===== src/rtl/serial_mag_cmp.sv =====
// serial_mag_cmp: bit-serial unsigned magnitude comparator.
// The operands are captured when start is accepted, then walked MSB-first at one
// bit pair per clock through a 1-bit equality function. The first differing bit
// pair decides the ordering, and the result is reported as eq/gt/lt with a done pulse.
// Optional build macro SERIAL_CMP_EARLY_EXIT_EN: when defined, the walk stops at
// the first differing bit instead of always taking W cycles.
module serial_mag_cmp #(
    parameter int W = 8
) (
    input  logic         clk,
    input  logic         reset,
    input  logic         start,
    input  logic [W-1:0] a,
    input  logic [W-1:0] b,
    output logic         busy,
    output logic         done,
    output logic         eq,
    output logic         gt,
    output logic         lt
);

    localparam int CW = (W > 1) ? $clog2(W) : 1;
    localparam logic [CW-1:0] CNT_LAST = CW'(W - 1);

    typedef enum logic [1:0] {
        S_IDLE  = 2'd0,
        S_SHIFT = 2'd1,
        S_DONE  = 2'd2
    } state_t;

    state_t        state_q, state_d;
    logic [W-1:0]  a_q, a_d;
    logic [W-1:0]  b_q, b_d;
    logic [CW-1:0] cnt_q, cnt_d;
    logic          acc_eq_q, acc_eq_d;
    logic          acc_gt_q, acc_gt_d;
    logic          eq_q, eq_d;
    logic          gt_q, gt_d;
    logic          lt_q, lt_d;

    logic          abit;
    logic          bbit;
    logic          bit_same;
    logic          first_diff;
    logic          shift_exit;

    // 1-bit equality cell, iterated in time rather than replicated W times.
    function automatic logic eq_bit(input logic x, input logic y);
        return (x & y) | (~x & ~y);
    endfunction

    assign abit       = a_q[W-1];
    assign bbit       = b_q[W-1];
    assign bit_same   = eq_bit(abit, bbit);
    // Only the first mismatch counts; once acc_eq drops the decision is frozen.
    assign first_diff = acc_eq_q & ~bit_same;

`ifdef SERIAL_CMP_EARLY_EXIT_EN
    // Stop as soon as the ordering is known; equal operands still walk all W bits.
    assign shift_exit = (cnt_q == '0) | first_diff;
`else
    // Constant latency: always walk all W bits.
    assign shift_exit = (cnt_q == '0);
`endif

    // Next-state, datapath and result logic.
    always_comb begin
        state_d  = state_q;
        a_d      = a_q;
        b_d      = b_q;
        cnt_d    = cnt_q;
        acc_eq_d = acc_eq_q;
        acc_gt_d = acc_gt_q;
        eq_d     = eq_q;
        gt_d     = gt_q;
        lt_d     = lt_q;

        case (state_q)
            S_IDLE: begin
                if (start) begin
                    state_d  = S_SHIFT;
                    a_d      = a;
                    b_d      = b;
                    cnt_d    = CNT_LAST;
                    acc_eq_d = 1'b1;
                    acc_gt_d = 1'b0;
                end
            end

            S_SHIFT: begin
                if (first_diff) begin
                    acc_eq_d = 1'b0;
                    // abit=1, bbit=0 at the first difference means A > B.
                    acc_gt_d = abit;
                end
                a_d   = {a_q[W-2:0], 1'b0};
                b_d   = {b_q[W-2:0], 1'b0};
                cnt_d = (cnt_q == '0) ? cnt_q : cnt_q - 1'b1;

                if (shift_exit) begin
                    state_d = S_DONE;
                    // Results are loaded on the edge into DONE so that they are
                    // already valid in the cycle done is high.
                    eq_d    = acc_eq_d;
                    gt_d    = ~acc_eq_d & acc_gt_d;
                    lt_d    = ~acc_eq_d & ~acc_gt_d;
                end
            end

            S_DONE: begin
                state_d = S_IDLE;
            end

            default: begin
                state_d = S_IDLE;
            end
        endcase
    end

    // State and datapath registers; reset abandons any compare in progress.
    always_ff @(posedge clk) begin
        if (reset) begin
            state_q  <= S_IDLE;
            a_q      <= '0;
            b_q      <= '0;
            cnt_q    <= '0;
            acc_eq_q <= 1'b0;
            acc_gt_q <= 1'b0;
            eq_q     <= 1'b0;
            gt_q     <= 1'b0;
            lt_q     <= 1'b0;
        end else begin
            state_q  <= state_d;
            a_q      <= a_d;
            b_q      <= b_d;
            cnt_q    <= cnt_d;
            acc_eq_q <= acc_eq_d;
            acc_gt_q <= acc_gt_d;
            eq_q     <= eq_d;
            gt_q     <= gt_d;
            lt_q     <= lt_d;
        end
    end

    assign busy = (state_q == S_SHIFT);
    assign done = (state_q == S_DONE);
    assign eq   = eq_q;
    assign gt   = gt_q;
    assign lt   = lt_q;

endmodule


===== config.mk =====
export PLATFORM = asap7
export DESIGN_NAME = serial_mag_cmp
export DESIGN_NICKNAME = d
export VERILOG_FILES = /design/src/rtl/serial_mag_cmp.sv
export SDC_FILE = /design/constraint.sdc
export NUM_CORES = 1
export LEC_CHECK = 0
export BUFFER_PORTS_ARGS = -buffer_cell BUFx2_ASAP7_75t_R
export CORE_ASPECT_RATIO = 0.8
export CORE_MARGIN = 1
export CORE_UTILIZATION = 60
export CORNER = BC
export DETAILED_ROUTE_END_ITERATION = 10
export MAX_ROUTING_LAYER = M5
export PLACE_DENSITY_LB_ADDON = 0.12
export SLEW_MARGIN = 15
export SYNTH_ARGS = -nofsm -noshare
export SYNTH_HDL_FRONTEND = slang
export SYNTH_SLANG_ARGS = --single-unit

===== constraint.sdc =====
# times in ps, capacitances in fF
create_clock -name clk -period 230 [get_ports clk]
set_input_delay 46 -clock clk [delete_from_list [all_inputs] [get_ports clk]]
set_output_delay 46 -clock clk [all_outputs]
set_load 2 [all_outputs]

===== asap7_excerpts/config.mk =====
# Some lines of asap7/config.mk
# The design's config.mk overrides what is set with ?=.
export DONT_USE_CELLS          = *x1p*_ASAP7* *xp*_ASAP7*
export DONT_USE_CELLS          += SDF* ICG*
export IO_PLACER_H             ?= M4
export IO_PLACER_V             ?= M5
export PLACE_DENSITY ?= 0.60
export MIN_ROUTING_LAYER       ?= M2
export MIN_CLK_ROUTING_LAYER   ?= M4
export MAX_ROUTING_LAYER       ?= M7

===== asap7_excerpts/tech.lef =====
# Some lines of asap7/lef/asap7_tech_1x_201209.lef
LAYER M1
  TYPE ROUTING ;
  DIRECTION VERTICAL ;
  PITCH 0.036 ;
  WIDTH 0.018 ;
END M1
LAYER M2
  TYPE ROUTING ;
  DIRECTION HORIZONTAL ;
  WIDTH 0.018 ;
  PITCH 0.045 0.036 ;
END M2
LAYER M3
  TYPE ROUTING ;
  DIRECTION VERTICAL ;
  PITCH 0.036 ;
  WIDTH 0.018 ;
END M3
LAYER M4
  TYPE ROUTING ;
  DIRECTION HORIZONTAL ;
  PITCH 0.048 ;
  WIDTH 0.024 ;
END M4
LAYER M5
  TYPE ROUTING ;
  DIRECTION VERTICAL ;
  PITCH 0.048 ;
  WIDTH 0.024 ;
END M5
LAYER M6
  TYPE ROUTING ;
  DIRECTION HORIZONTAL ;
  PITCH 0.064 ;
  WIDTH 0.032 ;
END M6
LAYER M7
  TYPE ROUTING ;
  DIRECTION VERTICAL ;
  PITCH 0.064 ;
  WIDTH 0.032 ;
  TYPE ROUTING ;
  DIRECTION VERTICAL ;
END M7
# Some lines of asap7/lef/asap7sc7p5t_28_R_1x_220121a.lef
SITE asap7sc7p5t
  CLASS CORE ;
  SIZE 0.054 BY 0.270 ;
END asap7sc7p5t

===== asap7_excerpts/setRC.tcl =====
# Some lines of asap7/setRC.tcl
# Resistance in kohm and capacitance in fF, per um of wire. Final timing uses extracted values instead.
set_layer_rc -layer M2 -resistance 4.62311E-02 -capacitance 1.84542E-01
set_layer_rc -layer M3 -resistance 3.63251E-02 -capacitance 1.53955E-01
set_layer_rc -layer M4 -resistance 2.03083E-02 -capacitance 1.89434E-01
set_layer_rc -layer M5 -resistance 1.93005E-02 -capacitance 1.71593E-01
set_layer_rc -layer M6 -resistance 1.18619E-02 -capacitance 1.76146E-01
set_layer_rc -layer M7 -resistance 1.25311E-02 -capacitance 1.47030E-01
set_wire_rc -signal -resistance 3.23151E-02 -capacitance 1.73323E-01
set_wire_rc -clock -resistance 5.13971E-02 -capacitance 1.44549E-01

===== asap7_excerpts/cells.lib =====
/* Parts of the Liberty data used for synthesis and timing (excerpt, values as in the source).
   Cells: for some kinds of gate, the type with the most instances after synthesis of run 1. Some
   cells of the worst setup path after layout of run 1 are included. Delay tables are given for some
   arcs of that path. The other tables are samples, cut to their first index points. Units and
   nominal conditions, the same in each file, are given once. Everything else is left out. */
/* asap7/lib/NLDM/asap7sc7p5t_INVBUF_RVT_FF_nldm_220122.lib.gz */
library (asap7sc7p5t_INVBUF_RVT_FF_nldm_211120) {
  delay_model : table_lookup;
  capacitive_load_unit (1,ff);
  leakage_power_unit : "1pW";
  time_unit : "1ps";
  voltage_unit : "1V";
  nom_temperature : 0;
  nom_voltage : 0.77;
  operating_conditions (PVT_0P77V_0C) {
    process : 1;
    temperature : 0;
    voltage : 0.77;
  }
  lu_table_template (delay_template_7x7_x1) {
    variable_1 : input_net_transition;
    variable_2 : total_output_net_capacitance;
  }
  cell (INVx6_ASAP7_75t_R) {
    area : 0.11664;
    pin (Y) {
      direction : output;
      function : "!A";
      timing () {
        related_pin : "A";
        timing_sense : negative_unate;
        timing_type : combinational;
        cell_fall (delay_template_7x7_x1) {
          index_1 ("5, 10, 20, 40, 80, 160, 320");
          index_2 ("5.76, 11.52, 23.04, 46.08, 92.16, 184.32, 368.64");
          values ( \
            "5.25923, 7.54558, 12.1706, 21.2381, 39.4005, 75.7001, 148.283", \
            "6.56404, 9.11547, 13.6997, 22.7737, 41.0321, 77.1769, 149.725", \
            "8.30547, 11.6861, 16.925, 26.0873, 44.2612, 80.4318, 152.933", \
            "10.4255, 14.952, 21.8546, 32.4098, 50.4768, 86.7241, 159.118", \
            "12.9599, 18.9904, 28.2616, 42.1394, 63.324, 99.651, 172.202", \
            "15.8045, 23.828, 36.2248, 54.9012, 82.6565, 125.301, 197.909", \
            "18.2501, 29.0229, 45.5767, 70.5255, 107.816, 163.321, 248.183" \
          );
        }
      }
    }
    pin (A) {
      direction : input;
      capacitance : 3.86653;
    }
  }
}
/* asap7/lib/NLDM/asap7sc7p5t_OA_RVT_FF_nldm_211120.lib.gz */
library (asap7sc7p5t_OA_RVT_FF_nldm_211120) {
  cell (OA21x2_ASAP7_75t_R) {
    area : 0.10206;
    leakage_power () {
      value : 118.393;
    }
    pin (Y) {
      direction : output;
      function : "(A1 * B) + (A2 * B)";
    }
    pin (A1) {
      direction : input;
      capacitance : 0.618357;
    }
    pin (A2) {
      direction : input;
      capacitance : 0.64849;
    }
    pin (B) {
      direction : input;
      capacitance : 0.636321;
    }
  }
}
/* asap7/lib/NLDM/asap7sc7p5t_SIMPLE_RVT_FF_nldm_211120.lib.gz */
library (asap7sc7p5t_SIMPLE_RVT_FF_nldm_250407) {
  cell (NAND2x1_ASAP7_75t_R) {
    area : 0.08748;
    cell_leakage_power : 73.0228;
    leakage_power () {
      value : 73.0228;
    }
    pin (Y) {
      direction : output;
      function : "(!A) + (!B)";
    }
    pin (A) {
      direction : input;
      capacitance : 1.07898;
    }
    pin (B) {
      direction : input;
      capacitance : 1.08055;
    }
  }
}
/* asap7/lib/NLDM/asap7sc7p5t_SEQ_RVT_FF_nldm_220123.lib */
library (asap7sc7p5t_SEQ_RVT_FF_nldm_220123) {
  lu_table_template (delay_template_7x7) {
    variable_1 : input_net_transition;
    variable_2 : total_output_net_capacitance;
  }
  power_lut_template (passive_power_template_7x1) {
    variable_1 : input_transition_time;
  }
  cell (DFFHQNx1_ASAP7_75t_R) {
    area : 0.2916;
    leakage_power () {
      value : 150.698;
    }
    pin (QN) {
      direction : output;
      function : "IQN";
      timing () {
        related_pin : "CLK";
        timing_sense : non_unate;
        timing_type : rising_edge;
        cell_rise (delay_template_7x7) {
          index_1 ("5, 10, 20, 40, 80, 160, 320");
          index_2 ("0.72, 1.44, 2.88, 5.76, 11.52, 23.04, 46.08");
          values ( \
            "33.7549, 37.0862, 42.5329, 51.6495, 67.6078, 98.0141, 158.312", \
            "35.3278, 38.6193, 44.0722, 53.2093, 69.1807, 99.5755, 159.863", \
            "37.8917, 41.225, 46.6707, 55.7888, 71.7458, 102.15, 162.447", \
            "41.5975, 44.9369, 50.3807, 59.4977, 75.4545, 105.863, 166.15", \
            "46.4214, 49.7606, 55.2055, 64.3239, 80.2705, 110.691, 170.977", \
            "52.6827, 56.0193, 61.4665, 70.5944, 86.5556, 116.977, 177.287", \
            "60.1412, 63.481, 68.9239, 78.0464, 94.0076, 124.42, 184.711" \
          );
        }
      }
    }
    pin (CLK) {
      direction : input;
      capacitance : 0.52201;
      internal_power () {
        when : "(!D * !QN)";
        fall_power (passive_power_template_7x1) {
          index_1 ("5, 10");
          values ( \
            "0.729938, 0.724046" \
          );
        }
      }
    }
    pin (D) {
      direction : input;
      capacitance : 0.62135;
    }
    ff (IQN,IQNN) {
      clocked_on : "CLK";
      next_state : "!D";
    }
  }
}

---- Use of the excerpt's cells after synthesis of run 1 ----
instances and area
  cell type         count  total area (um^2)
  DFFHQNx1          26     7.582
  NAND2x1           19     1.662
  OA21x2            18     1.837
  INVx6             1      0.117
  other types (26)  71     8.325
  total             135    19.523

---- Worst setup path after layout of run 1, arc by arc ----
Loads are pin plus wire capacitance. Wire resistance can move a delay away from a plain table lookup.
start of the path
  kind .................................... register to output
  clock arrival at the launching flip-flop .. 35.7 ps
arc by arc
  cell type  arc      edges       input wire delay (ps)  slew at the input (ps)  fanout  load (fF)  cell delay (ps)
  DFFHQNx1   CLK->QN  rise->rise  0.0                    28.9                    9       10.42      69.8
  INVx6      A->Y     rise->fall  0.9                    71.7                    4       4.69       11.3
  NAND2x2    B->Y     fall->rise  0.3                    16.1                    13      12.61      24.2
  INVx3      A->Y     rise->fall  0.7                    50.3                    5       3.97       12.8
  BUFx2      A->Y     fall->fall  0.3                    17.4                    1       2.16       18.3
end of the path
  arrival time ............................ 174.5 ps
  data required time ...................... 184.0 ps
  setup slack ............................. 9.5 ps

==> results.md, run 1 <==
### Timing
- 0.7760 — worst-case headroom to the max-slew limit
- 0 ps — Fin Setup TNS
- 2.813 ps — maximum clock skew at final layout
- false — RSZ-0062 raised after global routing
- 0 — number of endpoints failing setup at the final stage
- 0 — Hold Vio Cnt, Final
- 26.28 ps — worst hold-check slack
- 71.68 ps — Slew @ Worst Pin
- 0 — number of pins exceeding their max-slew limit in the final report
- 220.5 ps — time the final worst path needs with I/O delays and setup
- 4.535 GHz — achievable frequency
- 0.9587 — final worst path period share

### Drt
- 2 — router iterations before antenna repair
- 1.628 um — DR WL/cell
- 6.571 — vias per cell
- 311 um — total wirelength of the detailed-routed design
- 43 — number of violations reported at the end of detailed-routing iteration 0
- 0 — count of nets left with antenna violations after detail routing
- 0 — DR DRC count
- 1255 — vias post-DR

### Floorplanning
- 8.377 um — Die Wd
- 7.102 um — die height
- 0.6358 — initial standard-cell utilization of the core
- 30.71 sq um — floorplan core area
- 59.49 sq um — die area
- 24 — I/O Pins
- 18 — placement row count

### Clock tree
- 36 ps — clock latency on the worst-skew pair
- 0 — count of instances resized after the clock tree is built
- 2 — Clock Path Buffers
- 1 — H-tree Lvls
- 30 ps — CTS clk-pin slew, worst paths
- done — CTS tree
- 0 — post-CTS setup buffer count
- 26 — CTS sink cnt
- BUFx2 — cell chosen for the clock root
- 3 — CTS buffer count
- 0 — number of buffers inserted by hold repair at cts

### Critical path
- 70 ps — delay of the slowest cell on the worst path
- state_q[0]$_SDFFE_PP0P_ — launch point of the worst reg-to-reg path
- DFFHQNx1 — cell type of the slowest stage on the worst timing path
- 3 — total buffers and inverters traversed by the critical path
- 175 ps — worst endpoint data arrival time
- 40 ps — R2R setup slack
- flip-flop to output pin — CP Class
- output pin — endpoint kind of the worst setup timing path
- flip-flops — kind of cell with the highest combined delay on the critical path
- b_q[7]$_SDFFE_PP0P_ — FF-to-FF End
- 5 — logic depth of the worst register-to-register path
- INVx6, NAND2x2, INVx3, BUFx2 — critical path cell sequence
- 13 — maximum net fanout on the critical path
- flip-flop — sort of element at the start of the critical path
- 184 ps — data required time at the worst endpoint

### Synthesis
- 19.52 sq um — cell area after synthesis
- compound AO/OA/AOI/OAI gates — dominant combinational cell family by area after synthesis
- 30 — count of distinct cell types in the synthesized netlist
- 154 — syn nets
- 0.3883 — proportion of synthesized chip area in sequential cells
- 1 — yosys synthesis warning count
- 135 — synthesized instance count
- 0.3450 — share of the synthesized area in compound gates (AO/OA/AOI/OAI)
- 0 — adder-cell share of the synthesized area
- 26 — number of synthesized register bits
- 0.008215 — fraction of synthesized cell area in xor and xnor cells
- 0.1673 — basic-gate share of the synthesized area counting and, or, nand and nor cells
- 0.1446 sq um — post-synthesis area per instance

### GRT
- 21 — pin count of the biggest net entering global routing
- 0 — grt total ovfl
- 0.09208 — aggregate global-route resource usage
- 545 um — global-route wire length before repair
- 1256 — number of global-route vias before repair

### Min path
- b_q[3]$_SDFFE_PP0P_ — endpoint with the worst hold slack
- 3 — Worst Hold Depth
- input pin to flip-flop — type of the most critical hold path
- b[3] — startpoint of the lowest-slack hold path

### Power
- 0.003814 V — IR drop worst, VDD
- 0.325 — Combinational Power Share
- 20380 mW/mm^2 — power per unit of standard cell area
- 0.2923 mW — internal power
- 0.150 — fraction of power consumed by the clock network
- 0.525 — power share of the sequential group
- 0.1496 mW — switching power of the nets
- 11.16 nW — standby leakage power
- 0.3385 — sw frac

### Placed design
- 234.3 um — placed wire-length estimate after detailed placement
- 23 — port bufs
- 0.5103 — GP Congestion

### Final layout
- 0.4000 — share of final-layout standard cells stronger than drive strength 1
- 176 — number of nets in the layout
- 11.05% — area growth from synthesis to layout
- 0 — antenna diode count
- 160 — layout filler cell count

### Status
- completed — run status

### Run
- 0 — count of maximum capacitance violations

==> Yosys cell counts <==
cell      count  area share
INVx1        11       0.025
OR5x1         1      0.0060
BUFx6f        4       0.030
BUFx5         1      0.0060
NOR2x1        4       0.018
OA21x2       18       0.094
INVx3         1      0.0037
OR3x1         2      0.0090
AND2x2        3       0.013
BUFx4f        1      0.0060
AND4x1        1      0.0052
OR2x2         1      0.0045
AOI211x1      3       0.027
AOI21x1       2       0.012
INVx6         1      0.0060
DFFHQNx1     26        0.39
BUFx2         2      0.0075
OA211x2       5       0.030
NAND2x1      19       0.085
AND3x2        1      0.0052
AND3x1        3       0.013
INVx2         1      0.0030
NAND2x2       1      0.0075
XNOR2x2       1      0.0082
AO221x1       1      0.0075
BUFx3         1      0.0045
AO32x1        2       0.012
AOI221x1     13        0.14
AO21x1        2      0.0090
OAI21x1       3       0.018
==> routing by layer <==
| layer | vias to the layer above | routed length (um) | track usage |
|---|---|---|---|
| M4 | 15 | 18 | 0.02643 |
| M6 | 0 | 0 | - |
| M1 | 522 | - | - |
| M5 | 0 | 8 | 0.01631 |
| M7 | - | 0 | - |
| M2 | 672 | 138 | 0.1680 |
| M3 | 46 | 145 | 0.1339 |
==> worst reg2reg max path, stage delays in order, from the launching register on <==
cell and delay (ps):
DFFHQNx1 68, INVx6 15, NAND2x2 20, BUFx3 38
OA21x2 28, AOI221x1 11
==> kinds of logic (layout without fill, tap and decap cells) <==
| family | count (synthesis) | in the layout |
|---|---|---|
| flops | 26 | 26 |
| compound gates | 49 | 49 |
| simple gates | 36 | 36 |
| buf+inv | 23 | 43 |
| xor+xnor | 1 | 1 |
==> registers in the layout (all words and copies together), names as in the netlist <==
register  flops
lt            1
eq            1
state_q       2
cnt_q         3
acc_gt_q      1
acc_eq_q      1
b_q           8
a_q           8
gt            1
==> layout by cell type (no fill, tap or decap), types with 3 or more instances in the layout <==
cell / n
DFFHQNx1: 26
AOI211x1: 3
OA21x2: 18
INVx1: 11
NAND2x1: 19
OAI21x1: 3
AND2x2: 3
NOR2x1: 4
BUFx2: 26
OA211x2: 5
BUFx3: 3
AND3x1: 3
AOI221x1: 13
==> worst max-delay path by stage <==
stage | start | to | slack, ps | cells past startpoint
floorplan | state_q[1]$_SDFFE_PP0P_ | gt$_SDFFE_PP0P_ | 76 | 5
global placement | state_q[0]$_SDFFE_PP0P_ | b_q[7]$_SDFFE_PP0P_ | 48 | 5
detailed placement | state_q[0]$_SDFFE_PP0P_ | b_q[2]$_SDFFE_PP0P_ | 46 | 5
CTS | state_q[0]$_SDFFE_PP0P_ | busy | 10 | 4
global route | state_q[0]$_SDFFE_PP0P_ | busy | 2 | 4
finish | state_q[0]$_SDFFE_PP0P_ | busy | 9 | 4
==> area by class of cell <==
type                       instances  area, sq um  share of cell area
multi-input combinational         86        10.16              0.4687
sequential                        26        7.582              0.3497
timing repair buffer              26        1.939             0.08944
tap                               36        1.050             0.04842
inverter                          14       0.7290             0.03362
clock buffer                       3       0.2187             0.01009
==> per-stage QoR <==
| stage | setup WS (ps) | power (mW) | util | area, sq um | std cells |
|---|---|---|---|---|---|
| 2_1_floorplan | 75.54 | 0.3708 | - | 19.52 | 135 |
| 6_report | 9.488 | 0.4418 | 0.7061 | 21.68 | 191 |
| 4_1_cts | 9.581 | 0.4432 | 0.7061 | 21.68 | 191 |
| 3_3_place_gp | 48.39 | 0.3795 | 0.6990 | 21.46 | 188 |
| 3_5_place_dp | 45.53 | 0.3818 | 0.6990 | 21.46 | 188 |
| 5_1_grt | 2.473 | 0.4564 | 0.7061 | 21.68 | 191 |
==> power groups by stage <==
stage,sequential (mW),combinational [mW],clock (mW)
finish,0.232,0.143,0.0664
global route,0.234,0.150,0.0725
CTS,0.232,0.144,0.0675
detailed placement,0.238,0.144,0
global placement,0.238,0.142,0
floorplan,0.232,0.138,0
Power figures use the tool's default switching activity.
==> run 2, diff against run 1 <==
--- a/config.mk
+++ b/config.mk
@@ -8,7 +8,7 @@
 export BUFFER_PORTS_ARGS = -buffer_cell BUFx2_ASAP7_75t_R
 export CORE_ASPECT_RATIO = 0.8
 export CORE_MARGIN = 1
-export CORE_UTILIZATION = 60
+export CORE_UTILIZATION = 30
 export CORNER = BC
 export DETAILED_ROUTE_END_ITERATION = 10
 export MAX_ROUTING_LAYER = M5
==> run 2 against run 1 <==
Effect of this change: register-to-register slack better by 9 ps; cell area is 2.8% higher; final cell count grew 8.9%; critical path depth did not move; clock power up 15%; utilization is 35 points lower; clock skew up 0.90 ps; sequential share of layout area down 0.90 points; first-iteration DRC count fell by 72%; fmax up 0.24%; non-clock buffer count did not move; worst setup slack better by 0.53 ps.
==> results.md, run 2 (same netlist as run 1, synthesis figures left out) <==
### Drt
- 360 um — total wirelength of the detailed-routed design, +16%
- 1254 — vias post-DR, -0.080%
- 12 — number of violations reported at the end of detailed-routing iteration 0, -72%
- 157 um — routed length on M3, +8.3%
- 174 um — Routed M2 length, +26%
- 18 um — length of routed M4 wiring, unchanged
- 3 — router iterations before antenna repair, +1
- 6.029 — vias per cell, -8.2%
- 0 — count of nets left with antenna violations after detail routing, unchanged
- 1.731 um — DR WL/cell, +6.3%
- 0 — DR DRC count, unchanged

### Power
- 11.34 nW — standby leakage power, +1.6%
- 0.2965 mW — internal power, +1.4%
- 20380 mW/mm^2 — power per unit of standard cell area, about the same
- 0.1578 mW — switching power of the nets, +5.5%
- 0.4543 mW — Final Power, +2.8%
- 0.003820 V — IR drop worst, VDD, +0.16%
- 0.512 — power share of the sequential group, -0.013
- 0.3474 — sw frac, +0.008922
- 0.321 — Combinational Power Share, -0.004
- 0.168 — fraction of power consumed by the clock network, +0.018

### Timing
- 4.546 GHz — achievable frequency, +0.24%
- 0 ps — Fin Setup TNS, unchanged
- false — RSZ-0062 raised after global routing
- 0.8051 — worst-case headroom to the max-slew limit, +0.02908
- 0 — number of pins exceeding their max-slew limit in the final report, unchanged
- 220.0 ps — time the final worst path needs with I/O delays and setup, -0.5292 ps
- 0 — number of endpoints failing setup at the final stage, unchanged
- 62.38 ps — Slew @ Worst Pin, -9.306 ps
- 0.9564 — final worst path period share, -0.002301
- 0 — Hold Vio Cnt, Final, unchanged
- 3.717 ps — maximum clock skew at final layout, +0.9038 ps

### GRT
- 1194 — number of global-route vias before repair, -4.9%
- 21 — pin count of the biggest net entering global routing, unchanged
- 0.05879 — aggregate global-route resource usage, -0.03330
- 589 um — global-route wire length before repair, +8.1%
- 0 — grt total ovfl, unchanged

### Critical path
- 63 ps — delay of the slowest cell on the worst path, -7 ps
- output pin — endpoint kind of the worst setup timing path
- 14 — maximum net fanout on the critical path, +1
- 174 ps — worst endpoint data arrival time, about the same
- DFFHQNx2 — cell type of the slowest stage on the worst timing path
- flip-flop to output pin — CP Class
- INVx6, NAND2x2, INVx3, BUFx2 — critical path cell sequence
- 184 ps — data required time at the worst endpoint, about the same
- flip-flop — sort of element at the start of the critical path

### Floorplanning
- 0.3102 — initial standard-cell utilization of the core, -0.3256
- 9.215 um — die height, +30%
- 26 — placement row count, +8
- 24 — I/O Pins, unchanged
- 11.02 um — Die Wd, +32%
- 101.5 sq um — die area, +71%
- 62.93 sq um — floorplan core area, +100%

### Min path
- input pin to flip-flop — type of the most critical hold path

### Clock tree
- 0 — post-CTS setup buffer count, unchanged
- 26 — CTS sink cnt, unchanged
- 35 ps — CTS clk-pin slew, worst paths, +5 ps
- 3 — CTS buffer count, unchanged
- BUFx2 — cell chosen for the clock root
- 38 ps — clock latency on the worst-skew pair, +2 ps
- done — CTS tree
- 1 — H-tree Lvls, unchanged
- 2 — Clock Path Buffers, unchanged

### Final layout
- a_q: 8 flops, b_q: 8 flops, cnt_q: 3 flops — biggest regs
- 0 — antenna diode count, unchanged
- 176 — number of nets in the layout, unchanged
- BUFx2 — most common library cell in the layout ignoring fill and taps
- BUFx2 (26), DFFHQNx1 (25), NAND2x1 (19), OA21x2 (18), AOI221x1 (13) — most used cells in the layout excluding fill and tap cells
- 0.4103 — share of final-layout standard cells stronger than drive strength 1, +0.01026
- 14.19% — area growth from synthesis to layout

### Run
- 0 — count of maximum capacitance violations, unchanged

### Placed design
- 0.5330 — GP Congestion, +4.4%
- 23 — port bufs, unchanged
- 259.4 um — placed wire-length estimate after detailed placement, +11%

### Status
- completed — run status

[run 2: cell count changes in the layout (fill, tap and decap cells not counted)]
cell / before / now
BUFx3: 3 / 2
DFFHQNx1: 26 / 25
DFFHQNx2: 0 / 1
BUFx6f: 0 / 1
INVx3: 1 / 2
[run 2: what timing repair did]
action,in CTS,in global routing
endpoints found under the setup margin,1,0
hold buffers,0,0
gates resized for setup,1,0
[run 2: path summary, 6_finish.rpt]
| kind | start | to | slack (ps) | cells after the start |
|---|---|---|---|---|
| max | state_q[0]$_SDFFE_PP0P_ | busy | 10 | 4 |
| min | b[5] | b_q[5]$_SDFFE_PP0P_ | 25 | 3 |
| max reg2reg | state_q[0]$_SDFFE_PP0P_ | b_q[6]$_SDFFE_PP0P_ | 49 | 5 |
| min reg2reg | lt$_SDFFE_PP0P_ | lt$_SDFFE_PP0P_ | 42 | 1 |
[run 2: critical path: cells and delay by family, from the launching register on]
kind	cells	cell delay [ps]
flops	1	63
simple gates	1	27
buf+inv	3	42
[run 2: through the flow]
| step | cells | setup WS, ps | utilization | cell area (sq um) | hold WS [ps] |
|---|---|---|---|---|---|
| final | 208 | 10.02 | 0.3543 | 22.29 | 24.75 |
| after floorplan | 135 | 75.54 | - | 19.52 | 38.75 |
| after detailed placement | 204 | 47.01 | 0.3494 | 21.99 | 40.22 |
| after CTS | 208 | 9.107 | 0.3543 | 22.29 | 24.12 |
| after global routing | 208 | 3.357 | 0.3543 | 22.29 | 23.41 |
| after global placement | 204 | 49.04 | 0.3494 | 21.99 | 39.98 |
[run 2: per-layer routing]
metal / vias up / share of wire / GRT usage
M3: 48 / 0.44 / 0.07877
M1: 523 / - / -
M5: 0 / 0.028 / 0.01062
M2: 668 / 0.48 / 0.1140
M4: 15 / 0.050 / 0.01817
M6: 0 / 0 / -
M7: - / 0 / -
[run 2: power by group through the flow]
stage	Combinational, mW	Clock, mW	Sequential, mW
after detailed placement	0.146	0	0.239
after global placement	0.146	0	0.239
after CTS	0.146	0.0787	0.233
after floorplan	0.138	0	0.232
final	0.146	0.0761	0.233
after global routing	0.153	0.0824	0.234
[run 2: layout make-up]
| type | count | area, sq um |
|---|---|---|
| clock buffer | 3 | 0.2187 |
| clock inverter | 1 | 0.07290 |
| fill | 316 | 40.63 |
| inverter | 14 | 0.7290 |
| multi-input combinational | 86 | 10.16 |
| sequential | 26 | 7.596 |
| tap | 52 | 1.516 |
| timing repair buffer | 26 | 1.997 |
==> run 3, diff against run 2 <==
==> constraint.sdc (replaced) <==
# times in ps, capacitances in fF
create_clock -name clk -period 230 [get_ports clk]
set_input_delay 46 -clock clk [delete_from_list [all_inputs] [get_ports clk]]
set_output_delay 46 -clock clk [all_outputs]
set_load 10 [all_outputs]
==> run 3 against run 2 <==
Effect of this change: clock power hardly changed; cell area decreased by 0.33%; clock-buffer cell count unchanged; fmax rose by 1.2%; worst setup slack improved by 2.7 ps; clock skew is 0.81 ps higher; global-route usage is 0.13 points lower; worst hold slack worse by 0.43 ps; largest cell class unchanged; critical path depth did not move; combinational power increased by 6%.
==> results.md, run 3 (same netlist as run 1, synthesis figures left out) <==
### Floorplanning
- 0.3102 — initial standard-cell utilization of the core, unchanged
- 9.215 um — die height, unchanged
- 62.93 sq um — floorplan core area, unchanged
- 101.5 sq um — die area, unchanged
- 26 — placement row count, unchanged
- 11.02 um — Die Wd, unchanged
- 24 — I/O Pins, unchanged

### Power
- 0.003271 V — IR drop worst, VDD, -14%
- 20880 mW/mm^2 — power per unit of standard cell area, +2.4%
- 0.501 — power share of the sequential group, -0.011
- 0.164 — fraction of power consumed by the clock network, -0.004
- 11.21 nW — standby leakage power, -1.1%
- 0.335 — Combinational Power Share, +0.014
- 0.2954 mW — internal power, -0.36%
- 0.1685 mW — switching power of the nets, +6.7%
- 0.3631 — sw frac, +0.01573
- 0.4639 mW — Final Power, +2.1%

### Drt
- 4 — router iterations before antenna repair, +1
- 0 — count of nets left with antenna violations after detail routing, unchanged
- 1292 — vias post-DR, +3.0%
- 20 um — length of routed M4 wiring, +11%
- 1.721 um — DR WL/cell, -0.56%
- 164 um — routed length on M3, +4.5%
- 0 — DR DRC count, unchanged
- 6.212 — vias per cell, +3.0%
- 358 um — total wirelength of the detailed-routed design, -0.56%
- 15 — number of violations reported at the end of detailed-routing iteration 0, +3
- 162 um — Routed M2 length, -6.9%

### Clock tree
- 36 ps — CTS clk-pin slew, worst paths, about the same
- 2 — Clock Path Buffers, unchanged
- 0 — count of instances resized after the clock tree is built, -1
- 39 ps — clock latency on the worst-skew pair, about the same
- done — CTS tree
- 0 — number of buffers inserted by hold repair at cts, unchanged
- BUFx2 — cell chosen for the clock root
- 26 — CTS sink cnt, unchanged
- 3 — CTS buffer count, unchanged
- 0 — post-CTS setup buffer count, unchanged
- 1 — H-tree Lvls, unchanged

### Critical path
- a_q[5]$_SDFFE_PP0P_ — FF-to-FF End
- 9 — maximum net fanout on the critical path, -5
- output pin — endpoint kind of the worst setup timing path
- 171 ps — worst endpoint data arrival time, -3 ps
- 44 ps — R2R setup slack, -5 ps
- flip-flop — sort of element at the start of the critical path
- 5 — logic depth of the worst register-to-register path, unchanged
- flip-flop to output pin — CP Class
- 184 ps — data required time at the worst endpoint, about the same
- state_q[0]$_SDFFE_PP0P_ — launch point of the worst reg-to-reg path

### Run
- 0 — count of maximum capacitance violations, unchanged

### Final layout
- 0.3531 — share of the core filled with cells in the final layout, -0.001158
- a_q: 8 flops, b_q: 8 flops, cnt_q: 3 flops — biggest regs
- 7.582 sq um — register area, -0.19%
- 176 — number of nets in the layout, unchanged
- 13.81% — area growth from synthesis to layout
- 10.16 sq um — area of combinational cells with multiple inputs, unchanged
- 323 — layout filler cell count, +2.2%
- 0 — antenna diode count, unchanged
- DFFHQNx1 (26), BUFx2 (26), NAND2x1 (19), OA21x2 (18), AOI221x1 (13) — most used cells in the layout excluding fill and tap cells
- 0.4038 — share of final-layout standard cells stronger than drive strength 1, -0.006410

### Min path
- input pin to flip-flop — type of the most critical hold path
- b[4] — startpoint of the lowest-slack hold path
- b_q[4]$_SDFFE_PP0P_ — endpoint with the worst hold slack
- 3 — Worst Hold Depth, unchanged

### Timing
- 70.69 ps — Slew @ Worst Pin, +8.311 ps
- false — RSZ-0062 raised after global routing
- 4.522 ps — maximum clock skew at final layout, +0.8051 ps
- 0 — Hold Vio Cnt, Final, unchanged
- 217.3 ps — time the final worst path needs with I/O delays and setup, -2.699 ps
- 0.7791 — worst-case headroom to the max-slew limit, -0.02597
- 0 ps — Fin Setup TNS, unchanged
- 0.9447 — final worst path period share, -0.01174
- 0 — number of endpoints failing setup at the final stage, unchanged
- 0 — number of pins exceeding their max-slew limit in the final report, unchanged
- 4.602 GHz — achievable frequency, +1.2%

### GRT
- 0 — grt total ovfl, unchanged
- 1259 — number of global-route vias before repair, +5.4%
- 0.05752 — aggregate global-route resource usage, -0.001269
- 31 — pin count of the biggest net entering global routing, +48%
- 581 um — global-route wire length before repair, -1.4%

### Placed design
- 262 um — placed wire-length estimate after detailed placement, +1.0%
- 0.5456 — GP Congestion, +2.4%
- 23 — port bufs, unchanged

### Status
- completed — run status

==> run 3: area by class of cell <==
type                       instances  area share
clock buffer                       3    0.009843
clock inverter                     1    0.003281
inverter                          14     0.03281
multi-input combinational         86      0.4574
timing repair buffer              26     0.08727
tap                               52     0.06824
sequential                        26      0.3412
==> run 3: worst max-delay path by stage <==
| stage | slack [ps] | cells past startpoint | end | startpoint |
|---|---|---|---|---|
| floorplan | 76 | 5 | gt$_SDFFE_PP0P_ | state_q[1]$_SDFFE_PP0P_ |
| global placement | 48 | 5 | cnt_q[1]$_SDFFE_PP0P_ | state_q[0]$_SDFFE_PP0P_ |
| detailed placement | 45 | 5 | cnt_q[1]$_SDFFE_PP0P_ | state_q[0]$_SDFFE_PP0P_ |
| CTS | 13 | 4 | busy | state_q[0]$_SDFFE_PP0P_ |
| global route | 7 | 4 | busy | state_q[0]$_SDFFE_PP0P_ |
| finish | 13 | 4 | busy | state_q[0]$_SDFFE_PP0P_ |
==> run 3: layer usage <==
layer / up-vias / GRT usage / part of all wire
M1: 523 / - / -
M2: 698 / 0.1079 / 0.45
M3: 54 / 0.08029 / 0.46
M4: 17 / 0.01580 / 0.056
M5: 0 / 0.01225 / 0.031
M6: 0 / - / 0
M7: - / - / 0
==> run 3: power by group through the flow <==
stage,logic (mW),clock network [mW],registers [mW]
after floorplan,0.150,0,0.232
after global placement,0.156,0,0.239
after detailed placement,0.156,0,0.239
after CTS,0.157,0.0785,0.232
after global routing,0.163,0.0832,0.234
final,0.155,0.0761,0.232
==> run 3: critical path, stage by stage (launching register included) <==
cell      delay (ps)
DFFHQNx1          71
INVx6             11
NAND2x2           12
INVx3              9
BUFx2             26
==> run 3: per-stage QoR <==
stage	instances	area [sq um]	hold slack (ps)	worst slack, ps
global placement	204	21.93	40.00	48.34
CTS	208	22.22	23.56	12.66
floorplan	135	19.52	38.75	75.54
detailed placement	204	21.93	40.01	44.54
global route	208	22.22	22.43	6.595
finish	208	22.22	24.32	12.72
